### src/rtl/mem_access_unit.sv
// Data-memory access stage: drives a word-wide ready/ack bus for loads and
// stores, steers byte lanes, formats load data and stalls until completion.
module mem_access_unit #(
  parameter int unsigned TIMEOUT = 255
) (
  input  logic        clk,
  input  logic        rst,
  input  logic        MemRead,
  input  logic        MemWrite,
  input  logic [1:0]  Size,
  input  logic        Unsigned,
  input  logic [31:0] Addr,
  input  logic [31:0] wData_i,
  input  logic [4:0]  wAddr_i,
  output logic [31:0] rData,
  output logic [31:0] Result,
  output logic [4:0]  wAddr,
  output logic        stall,
  output logic        misalign,
  output logic        bus_err,
  output logic        mem_req,
  output logic        mem_we,
  output logic [31:0] mem_addr,
  output logic [3:0]  mem_be,
  output logic [31:0] mem_wdata,
  input  logic [31:0] mem_rdata,
  input  logic        mem_ack
);

  typedef enum logic [1:0] {StIdle, StBusy, StDone} state_e;

  // Counter value seen in the last BUSY cycle before giving up.
  localparam logic [7:0] CntLast = 8'(TIMEOUT - 1);

  state_e      state_q, state_d;
  logic [7:0]  cnt_q, cnt_d;
  logic [31:0] rdata_q, rdata_d;
  logic        bus_err_q, bus_err_d;
  logic        req_q, req_d;
  logic        we_q, we_d;
  logic [31:0] addr_q, addr_d;
  logic [3:0]  be_q, be_d;
  logic [31:0] wdata_q, wdata_d;
  logic [1:0]  size_q, size_d;
  logic        uns_q, uns_d;
  logic [1:0]  lane_q, lane_d;

  logic        mem_op;
  logic        is_half;
  logic        is_word;
  logic        mis;
  logic [3:0]  be_new;
  logic [31:0] wdata_new;
  logic [31:0] rshift;
  logic [31:0] load_fmt;

  // Decode the incoming instruction: alignment, byte enables, store data.
  always_comb begin
    mem_op  = MemRead | MemWrite;
    is_half = (Size == 2'b01);
    is_word = Size[1];
    mis     = mem_op & ((is_half & Addr[0]) | (is_word & (Addr[1:0] != 2'b00)));
    be_new    = 4'b1111;
    wdata_new = wData_i;
    unique case (Size)
      2'b00: begin
        be_new    = 4'b0001 << Addr[1:0];
        wdata_new = {4{wData_i[7:0]}};
      end
      2'b01: begin
        be_new    = 4'b0011 << Addr[1:0];
        wdata_new = {2{wData_i[15:0]}};
      end
      default: begin
        be_new    = 4'b1111;
        wdata_new = wData_i;
      end
    endcase
  end

  // Format read data from the latched lane, size and signedness.
  always_comb begin
    rshift   = mem_rdata >> {lane_q, 3'b000};
    load_fmt = mem_rdata;
    unique case (size_q)
      2'b00:   load_fmt = {{24{~uns_q & rshift[7]}}, rshift[7:0]};
      2'b01:   load_fmt = {{16{~uns_q & rshift[15]}}, rshift[15:0]};
      default: load_fmt = mem_rdata;
    endcase
  end

  // Next-state logic for the access FSM and all registered outputs.
  always_comb begin
    state_d   = state_q;
    cnt_d     = cnt_q;
    rdata_d   = rdata_q;
    bus_err_d = 1'b0;
    req_d     = req_q;
    we_d      = we_q;
    addr_d    = addr_q;
    be_d      = be_q;
    wdata_d   = wdata_q;
    size_d    = size_q;
    uns_d     = uns_q;
    lane_d    = lane_q;
    unique case (state_q)
      StIdle: begin
        rdata_d = '0;
        cnt_d   = '0;
        if (mem_op && !mis) begin
          req_d   = 1'b1;
          we_d    = MemWrite & ~MemRead;
          addr_d  = {Addr[31:2], 2'b00};
          be_d    = be_new;
          wdata_d = wdata_new;
          size_d  = Size;
          uns_d   = Unsigned;
          lane_d  = Addr[1:0];
          state_d = StBusy;
        end
      end
      StBusy: begin
        cnt_d = cnt_q + 8'd1;
        if (mem_ack) begin
          rdata_d = we_q ? 32'h0 : load_fmt;
          req_d   = 1'b0;
          state_d = StDone;
        end else if (cnt_q == CntLast) begin
          rdata_d   = '0;
          req_d     = 1'b0;
          bus_err_d = 1'b1;
          state_d   = StDone;
        end
      end
      StDone: begin
        // rData stays visible for this cycle only; cleared on return to IDLE.
        rdata_d = '0;
        cnt_d   = '0;
        state_d = StIdle;
      end
      default: state_d = StIdle;
    endcase
  end

  // State and output registers with asynchronous active-low reset.
  always_ff @(posedge clk or negedge rst) begin
    if (!rst) begin
      state_q   <= StIdle;
      cnt_q     <= '0;
      rdata_q   <= '0;
      bus_err_q <= 1'b0;
      req_q     <= 1'b0;
      we_q      <= 1'b0;
      addr_q    <= '0;
      be_q      <= '0;
      wdata_q   <= '0;
      size_q    <= '0;
      uns_q     <= 1'b0;
      lane_q    <= '0;
    end else begin
      state_q   <= state_d;
      cnt_q     <= cnt_d;
      rdata_q   <= rdata_d;
      bus_err_q <= bus_err_d;
      req_q     <= req_d;
      we_q      <= we_d;
      addr_q    <= addr_d;
      be_q      <= be_d;
      wdata_q   <= wdata_d;
      size_q    <= size_d;
      uns_q     <= uns_d;
      lane_q    <= lane_d;
    end
  end

  // Output decode: stall covers accept cycle and BUSY, not DONE.
  always_comb begin
    stall     = ((state_q == StIdle) & mem_op & ~mis) | (state_q == StBusy);
    misalign  = (state_q == StIdle) & mis;
    rData     = rdata_q;
    bus_err   = bus_err_q;
    mem_req   = req_q;
    mem_we    = we_q;
    mem_addr  = addr_q;
    mem_be    = be_q;
    mem_wdata = wdata_q;
    Result    = Addr;
    wAddr     = wAddr_i;
  end

endmodule
### config.mk
export PLATFORM = asap7
export DESIGN_NAME = mem_access_unit
export DESIGN_NICKNAME = d
export VERILOG_FILES = /design/src/rtl/mem_access_unit.sv
export SDC_FILE = /design/constraint.sdc
export NUM_CORES = 1
export LEC_CHECK = 0
export ABC_CLOCK_PERIOD_IN_PS = 770
export BUFFER_PORTS_ARGS = -buffer_cell BUFx2_ASAP7_75t_R
export CAP_MARGIN = 30
export CORE_ASPECT_RATIO = 1.75
export CORE_MARGIN = 1.2
export CORE_UTILIZATION = 50
export CORNER = TC
export DETAILED_ROUTE_END_ITERATION = 10
export PLACE_DENSITY = 0.83
export SYNTH_ARGS = -nofsm -noshare
export SYNTH_HDL_FRONTEND = slang
export SYNTH_SLANG_ARGS = --single-unit
### constraint.sdc
# times in ps, capacitances in fF
create_clock -name clk -period 770 [get_ports clk]
set_clock_uncertainty 10 [all_clocks]
set_input_delay 154 -clock clk [delete_from_list [all_inputs] [get_ports clk]]
set_output_delay 154 -clock clk [all_outputs]
set_load 5 [all_outputs]
==> impl_metrics.yaml, run 1 <==
sta:
  finalHoldViolations: 0
  fin_tns_setup_ps: 0
  report.final.slew_viol_count: 0
  post-route-min-period_ps: 513.2
  setup_violations: 0
  relSlewSlack_pct: 34.48
  period_share_pct: 66.64
  timing.fmax_ghz: 1.949
  grt_setup_unrepaired: "no"
  worstMarginPinSlew_ps: 209.7
clock_network:
  clock_sinks: 116
  cts_root_buffer: "BUFx4"
  clock_latency_ps: 83
  cts_made_buffers: 17
  htree_levels: 4
  clk_pin_slew_worst_paths_ps: 14
  cts_tree: "done"
  cts-hold-fix-buffers: 0
  clockBufferDepth: 2
  postCtsSetupRepairBufs: 0
  cts_resized: 0
final_layout:
  nNetsFinal: 1065
  antenna_cells: 0
  layout_commonest_cell: "BUFx2"
  design_area_um2: 115.8
  fillers: 935
  final_cell_mix: "239 x BUFx2, 119 x INVx1, 116 x DFFASRHQNx1, 116 x TIEHIx1, 81 x AO21x1"
  fin_util_pct: 65.67
  area_growth_pct: 28.71
  layout-drive-gt1-share_pct: 41.80
global_route:
  overflow: 0
  first_global_vias: 6946
  grt_usage_pct: 10.94
  grt_max_degree: 68
  grt_first_pass_wirelength_mm: 3.487
yosys:
  ys_top_cells_by_area: "DFFASRHQNx1 49%, AO21x1 7.9%, AND2x2 6.3%"
  ys_seq_elements: 116
  synth.distinct_cells: 30
  ys_seq_area_share_pct: 48.90
  yosys.area.top_type: "DFFASRHQNx1"
  avgSynthCellArea_um2: 0.1373
  yosys.area.top_type_share_pct: 48.90
  syn_area_um2: 89.93
  syn-instance-count: 655
  synth.yosys.warnings: 1
placement:
  hpwl_mm: 1.764
  placed_area_um2: 110.8
  portBuffers: 238
  gp_congestion: 0.5475
min_path:
  hold_class: "reg -> reg"
pwr:
  comb_power_share_pct: 45.7
  p_clk_share_pct: 22.7
  irDropWorstVdd_mv: 2.677
  seqPwrFrac_pct: 31.6
  p_total_uw: 854.7
  power.internal_uw: 504.3
  pwr_density_cell_nw_per_um2: 7384
  swShare_pct: 40.99
  p_leak_nw: 79.98
  netSwitchingPower_uw: 350.4
routing:
  wl_m2_um: 682
  wl_per_cell_um: 2.093
  drtIter0Drc: 236
  wirelength_mm: 2.300
  dr_wl_m4_um: 293
  route.detailed.drc: 0
  final_antenna_net_count: 0
  num_vias: 7283
  vias_per_cell: 6.627
  dr.pass1.iters: 4
  m3_length_mm: 1.179
floorplanning:
  die-area_um2: 252.5
  rows: 65
  die_y_um: 20.14
  ios: 251
  initial_core_util_pct: 51.02
  design.core.area_um2: 176.3
  die_w_um: 12.54
worst_setup_path:
  crit_path_cell_trace: "BUFx2, AO21x1, OA21x2, NOR2x1, OR2x2, BUFx2"
  crit_fanout: 31
  crit_buf_inv: 2
  cp_top_family: "buffers and inverters"
  cp.required_ps: 606
  critical_path.startpoint_type: "input pin"
  crit_type: "in -> out"
  cp_slowest_cell: "BUFx2"
  crit_arrival_ps: 349
  critPathMaxStageDelay_ps: 57
  crit_top_cell: "BUFx2"
  crit_path_end_kind: "primary output"
flow_run:
  cap_violations: 0
status:
  status: "complete, no violations"
## stage by stage
step                cells  hold WS (ps)  worst slack [ps]
detailed placement   1067         48.66             262.6
global route         1099         49.38             254.2
CTS                  1099         48.79             262.6
floorplan             771         46.03             276.5
finish               1099         48.73             256.8
global placement     1067         48.15             264.5
## path summary, 6_finish.rpt
path	end	from	slack (ps)	cells past startpoint
worst max-delay path	stall	Size[1]	257	6
worst max register to register	rData[29]	lane_q[0]	363	5
max in group asynchronous	mem_addr[12]	rst	506	2
worst min register to register	mem_req	mem_req	49	1
worst min-delay path	mem_req	mem_req	49	1
min in group asynchronous	cnt_q[3]	rst	80	1
## final cells by class
| class | count | area, µm² | area share [%] |
|---|---|---|---|
| flip-flops and latches | 116 | 43.97 | 37.99 |
| clock inverters | 10 | 0.8748 | 0.7558 |
| well taps | 130 | 3.791 | 3.275 |
| repair buffers | 241 | 17.63 | 15.23 |
| multi-input cells | 342 | 34.95 | 30.19 |
| inverters | 120 | 5.278 | 4.560 |
| clock buffers | 22 | 4.097 | 3.539 |
| tie cells | 118 | 5.161 | 4.459 |
## per-layer routing
layer / global-route usage (%) / vias to the layer above
M4: 4.400 / 157
M2: 21.10 / 3853
M6: 0.02596 / 0
M3: 23.23 / 630
M1: - / 2641
M7: 0 / -
M5: 4.697 / 2
## cells in the mapped netlist
master,number
INVx1,119
DFFASRHQNx1,116
AO21x1,81
BUFx2,71
AND2x2,65
AO221x1,38
OA21x2,23
NAND2x1,21
AND3x1,17
OR2x2,17
OA211x2,12
OR3x1,11
AOI21x1,10
AO222x2,9
AO32x1,8
NOR2x1,8
AO22x1,6
OR4x1,6
OAI21x1,3
BUFx3,2
BUFx6f,2
XOR2x2,2
AND4x1,1
AO22x2,1
AO33x2,1
INVx3,1
OR5x1,1
TIEHIx1,1
TIELOx1,1
XNOR2x2,1
## sequential cells by signal, indices dropped and copies added (netlist names)
register,cells
bus_err,1
rData,32
mem_addr,30
size_q,2
mem_req,1
mem_wdata,32
lane_q,2
mem_we,1
uns_q,1
state_q,2
cnt_q,8
mem_be,4
## cells by family after synthesis
logic type      Yosys count  synth area share (%)
simple gates            147                 14.45
other cells               2               0.09728
flops                   116                 48.90
buf+inv                 195                 12.14
xor+xnor                  3                0.5350
compound gates          192                 23.88
## power groups by stage
stage | Clock [mW] | Sequential, mW | Combinational (mW)
global route | 0.202 | 0.273 | 0.406
floorplan | 0 | 0.259 | 0.306
CTS | 0.196 | 0.270 | 0.392
global placement | 0 | 0.272 | 0.388
finish | 0.194 | 0.270 | 0.390
detailed placement | 0 | 0.273 | 0.391
(Power assumes the default switching activity.)
==> inputs of run 2 (changes only) <==
ABC_AREA = 1   (was not set)
ABC_CLOCK_PERIOD_IN_PS = 420   (was 770)
CORE_UTILIZATION = 48   (was 50)
PLACE_DENSITY = 0.82   (was 0.83)
clock period = 420 ps   (was 770 ps; I/O delays follow)
==> run 2 against run 1 <==
Compared with the run above: wire length up 3.1%; via count up 3.7%; first-iteration DRC count down 51%.
==> impl_metrics.yaml, run 2 <==
status:
  status: "complete, no violations"
sta:
  hold-worst-slack_ps: 10.37
  fin_tns_setup_ps: 0
  timing.fmax_ghz: 2.547
  worstMarginPinSlew_ps: 261.1
  relSlewSlack_pct: 18.40
  setup_violations: 0
  setup_ws_ps: 27.38
  period_share_pct: 93.48
  report.final.slew_viol_count: 0
  grt_setup_unrepaired: "no"
  finalHoldViolations: 0
  post-route-min-period_ps: 392.6
clock_network:
  clock_latency_ps: 84
  cts_made_buffers: 17
  clock_sinks: 116
  cts_resized: 0
  htree_levels: 4
  clk_pin_slew_worst_paths_ps: 15
  cts_tree: "done"
  clockBufferDepth: 2
  cts_root_buffer: "BUFx4"
routing:
  wl_per_cell_um: 1.895
  dr.pass1.iters: 4
  vias_per_cell: 6.030
  final_antenna_net_count: 0
  route.detailed.drc: 0
  drtIter0Drc: 116
  wirelength_mm: 2.372
  num_vias: 7550
global_route:
  overflow: 0
  grt_max_degree: 124
  grt_usage_pct: 9.987
  grt_first_pass_wirelength_mm: 3.669
  first_global_vias: 7302
yosys:
  async_flop_share_pct: 100.0
  syn_area_um2: 100.9
  yosys.area.top_type_share_pct: 43.58
  ys_top_cells_by_area: "DFFASRHQNx1 44%, OAI21x1 9.1%, AO21x1 8.2%"
  syn-instance-count: 792
  ys_seq_elements: 116
  synth_ff_type: "DFFASRHQNx1"
  avgSynthCellArea_um2: 0.1274
  synth.yosys.warnings: 1
  yosys.area.top_type: "DFFASRHQNx1"
  ys_seq_area_share_pct: 43.58
  yosysMostFrequentCell: "INVx1"
  synth.distinct_cells: 32
  synth_common_cells: "142 x INVx1, 116 x DFFASRHQNx1, 95 x AO21x1"
placement:
  gp_congestion: 0.5548
  portBuffers: 238
  placed_area_um2: 122.3
  pre_cts_ws_ps: 68.39
  hpwl_mm: 1.906
  place_inst: 1219
floorplanning:
  die-area_um2: 288.3
  design.core.area_um2: 206.2
  die_y_um: 21.58
  initial_core_util_pct: 48.94
  rows: 70
  ios: 251
  die_w_um: 13.36
pwr:
  p_total_mw: 1.933
  irDropWorstVdd_mv: 6.440
  p_leak_nw: 85.95
  pwr_density_cell_nw_per_um2: 15170
final_layout:
  design_area_um2: 127.4
  stdcell_count: 1252
  final_cell_mix: "240 x BUFx2, 141 x INVx1, 116 x DFFASRHQNx1, 116 x TIEHIx1, 95 x AO21x1"
  fin_util_pct: 61.80
  layout_commonest_cell: "BUFx2"
  area_growth_pct: 26.27
  antenna_cells: 0
  layout-drive-gt1-share_pct: 30.67
  nNetsFinal: 1210
  fillers: 1153
min_path:
  min-delay-start: "Addr[30]"
  hold_class: "in -> reg"
flow_run:
  cap_violations: 0
worst_setup_path:
  critical_path.startpoint_type: "flip-flop"
  regToRegEndpoint: "mem_wdata[3]"
  crit_path_end_kind: "primary output"
  cp.required_ps: 326
  crit_type: "reg -> out"
  rr_worst_depth: 6
  r2r_start: "state_q[0]"
  crit_fanout: 5
  startpoint: "state_q[0]"
  r2r_slack_ps: 60
  setup.worst_path.end: "stall"
  crit_arrival_ps: 299
-- run 2: cell count changes after synthesis, moves of 9 or more --
cell / previous run / this run
OAI21x1: 3 / 79
AO222x2: 9 / 0
INVx1: 119 / 142
OA211x2: 12 / 0
AO21x1: 81 / 95
AND2x2: 65 / 27
AO221x1: 38 / 0
NOR2x1: 8 / 89
NAND2x1: 21 / 60
OR2x2: 17 / 1
-- run 2: layout make-up --
class,instances,area [µm²],area share (%)
inverter,148,6.619,5.196
tie,118,5.161,4.051
sequential,116,43.97,34.52
clock buffer,23,4.272,3.353
timing repair buffer,255,19.30,15.15
tap,140,4.082,3.204
clock inverter,7,0.5686,0.4463
multi-input combinational,445,43.42,34.08
-- run 2: per-layer routing --
metal	routed length [µm]	track usage (%)	vias to the layer above
M2	708	17.78	3966
M7	0	0	-
M6	0	0.04386	0
M3	1251	21.93	500
M5	146	4.282	4
M4	266	4.595	142
M1	-	-	2938
-- run 2: logic make-up (layout without fill, tap and decap cells) --
family	count (synthesis)	count (layout)	synth area share, %
other cells	2	118	0.08671
compound gates	221	221	23.09
buf+inv	229	433	13.29
simple gates	224	224	19.94
flops	116	116	43.58
-- run 2: timing repair --
item	4_1_cts	5_1_grt
setup buffers	0	2
endpoints found under the hold margin	0	3
hold buffers	0	1
setup endpoints to repair	0	1
-- run 2: how the worst min path moves through the flow --
stage | end | slack [ps] | cells after the start
2_1_floorplan | rData[0] | 44 | 1
5_1_grt | mem_addr[30] | 7 | 2
6_report | mem_addr[30] | 10 | 2
3_5_place_dp | rData[2] | 46 | 1
4_1_cts | mem_wdata[4] | 1 | 1
3_3_place_gp | rData[2] | 45 | 1
-- run 2: power breakdown --
part	switching [mW]	leakage, nW	internal [mW]
sequential	0.0916	18.6	0.468
clock	0.138	6.90	0.213
combinational	0.660	60.4	0.362
total	0.889	86.0	1.04
-- run 2: critical path, stage by stage (launching register included) --
cell and delay (ps):
DFFASRHQNx1 78, INVx3 22, OR3x1 43, NOR2x2 17, INVx2 10, NAND2x1 12
BUFx2 31
==> inputs of run 3 (changes only) <==
--- a/config.mk
+++ b/config.mk
@@ -8,12 +8,12 @@
 export ABC_AREA = 1
 export ABC_CLOCK_PERIOD_IN_PS = 420
-export BUFFER_PORTS_ARGS = -buffer_cell BUFx2_ASAP7_75t_R
 export CAP_MARGIN = 30
 export CORE_ASPECT_RATIO = 1.75
 export CORE_MARGIN = 1.2
-export CORE_UTILIZATION = 48
+export CORE_UTILIZATION = 50
 export CORNER = TC
 export DETAILED_ROUTE_END_ITERATION = 10
-export PLACE_DENSITY = 0.82
+export DONT_BUFFER_PORTS = 1
+export PLACE_DENSITY = 0.73
 export SYNTH_ARGS = -nofsm -noshare
 export SYNTH_HDL_FRONTEND = slang
==> constraint.sdc (replaced) <==
# times in ps, capacitances in fF
create_clock -name clk -period 420 [get_ports clk]
set_clock_uncertainty 10 [all_clocks]
set_input_delay 42 -clock clk [delete_from_list [all_inputs] [get_ports clk]]
set_output_delay 42 -clock clk [all_outputs]
set_load 5 [all_outputs]
==> run 3 against run 2 <==
Compared with the run above: sequential share of layout area shrank 0.59 points; largest power group unchanged; critical endpoint unchanged; register-to-register slack better by 7 ps; first-iteration DRC count up 2.6%.
==> impl_metrics.yaml, run 3 (synthesis gave the netlist of run 2 again) <==
pwr:
  p_clk_share_pct: 19.0
  power.internal_mw: 1.045
  irDropWorstVdd_mv: 8.916
  swShare_pct: 46.11
  seqPwrFrac_pct: 29.1
  p_leak_nw: 87.53
  netSwitchingPower_uw: 894.2
  comb_power_share_pct: 52.0
  pwr_density_cell_nw_per_um2: 14960
routing:
  drtIter0Drc: 119
  vias_per_cell: 6.281
  final_antenna_net_count: 0
  route.detailed.drc: 0
  dr.pass1.iters: 4
  wirelength_mm: 2.594
  num_vias: 8027
  wl_per_cell_um: 2.030
sta:
  relSlewSlack_pct: 36.14
  fin_tns_setup_ps: 0
  period_share_pct: 94.83
  finalHoldViolations: 0
  setup_ws_ps: 21.70
  post-route-min-period_ps: 398.3
  worstMarginPinSlew_ps: 204.3
  timing.fmax_ghz: 2.511
  grt_setup_unrepaired: "no"
  report.final.slew_viol_count: 0
  setup_violations: 0
floorplanning:
  ios: 251
  die-area_um2: 278.4
  initial_core_util_pct: 50.65
  die_y_um: 21.19
  design.core.area_um2: 199.2
  rows: 69
  die_w_um: 13.14
clock_network:
  clockBufferDepth: 2
  cts_made_buffers: 17
  clk_pin_slew_worst_paths_ps: 14
  cts_root_buffer: "BUFx4"
  htree_levels: 4
  cts_tree: "done"
  clock_latency_ps: 83
  clock_sinks: 116
global_route:
  grt_max_degree: 93
  grt_first_pass_wirelength_mm: 3.829
  grt_usage_pct: 10.71
  first_global_vias: 7278
  overflow: 0
worst_setup_path:
  cp.required_ps: 368
  rr_worst_depth: 7
  crit_arrival_ps: 346
  r2r_start: "lane_q[1]"
  crit_path_end_kind: "primary output"
  startpoint: "state_q[0]"
  regToRegEndpoint: "rData[5]"
  r2r_slack_ps: 67
  setup.worst_path.end: "stall"
  crit_fanout: 23
  critical_path.startpoint_type: "flip-flop"
  crit_type: "reg -> out"
final_layout:
  nNetsFinal: 1237
  area_growth_pct: 28.48
  fillers: 998
  layout-drive-gt1-share_pct: 32.46
  layout_commonest_cell: "BUFx2"
  final_cell_mix: "270 x BUFx2, 141 x INVx1, 116 x DFFASRHQNx1, 116 x TIEHIx1, 95 x AO21x1"
  antenna_cells: 0
status:
  status: "complete, no violations"
placement:
  pre_cts_ws_ps: 64.63
  hpwl_mm: 1.707
  portBuffers: 0
  gp_congestion: 0.5390
flow_run:
  cap_violations: 0
min_path:
  min-delay-start: "mem_rdata[16]"
  hold_class: "in -> reg"
==> run 3: per-layer routing <==
layer | global-route usage [%] | part of all wire [%] | wire length (µm)
M2 | 19.45 | 29 | 763
M6 | 0.02235 | 0 | 0
M7 | 0 | 0 | 0
M4 | 4.443 | 12 | 300
M5 | 3.238 | 4.1 | 107
M3 | 24.55 | 55 | 1422
==> run 3: worst min-delay path by stage <==
stage	end	slack [ps]	cells past startpoint
final	rData[16]	1	4
after global routing	mem_addr[10]	0.6	4
after CTS	rData[13]	-25	4
after detailed placement	rData[11]	13	0
after global placement	rData[12]	14	0
after floorplan	bus_err	11	0
==> run 3: area by class of cell <==
cell class / count / area (µm²) / share of cell area (%)
Tie cell: 118 / 5.161 / 3.982
Timing Repair Buffer: 282 / 21.23 / 16.38
Clock inverter: 6 / 0.4811 / 0.3712
Inverter: 148 / 6.634 / 5.118
Clock buffer: 25 / 4.651 / 3.588
Sequential cell: 116 / 43.97 / 33.92
Tap cell: 138 / 4.024 / 3.104
Multi-Input combinational cell: 445 / 43.48 / 33.54
==> run 3: repair_timing <==
item / in CTS / in global routing
setup endpoints to repair: 1 / 1
endpoints found under the hold margin: 222 / 56
setup buffers: 1 / 0
hold buffers: 203 / 67
pin swaps: 0 / 0
==> run 3: power by group through the flow <==
stage                     Combinational (mW)  Sequential (mW)  Clock [mW]
after floorplan                        0.837            0.547           0
after global placement                 0.839            0.568           0
after detailed placement               0.845            0.569           0
after CTS                              0.985            0.561       0.372
after global routing                    1.05            0.571       0.382
final                                   1.01            0.564       0.368
==> run 3: critical path, cell delays in order, from the launching register on <==
cell and delay, ps:
DFFASRHQNx1 76, INVx3 22, OR3x1 42, NOR2x2 39
INVx3 45, NAND2x2 37
==> run 3: per-stage QoR <==
step                      util, %  cell area, µm²  power, mW  hold WS [ps]  instances
after floorplan                 -           106.0      1.385         10.84        908
after global placement      52.44           104.5      1.407         13.93        976
after detailed placement    52.44           104.5      1.414         13.40        976
after CTS                   62.60           124.7      1.918        -24.89       1211
after global routing        65.08           129.6      2.004        0.5875       1278
final                       65.08           129.6      1.939         1.018       1278
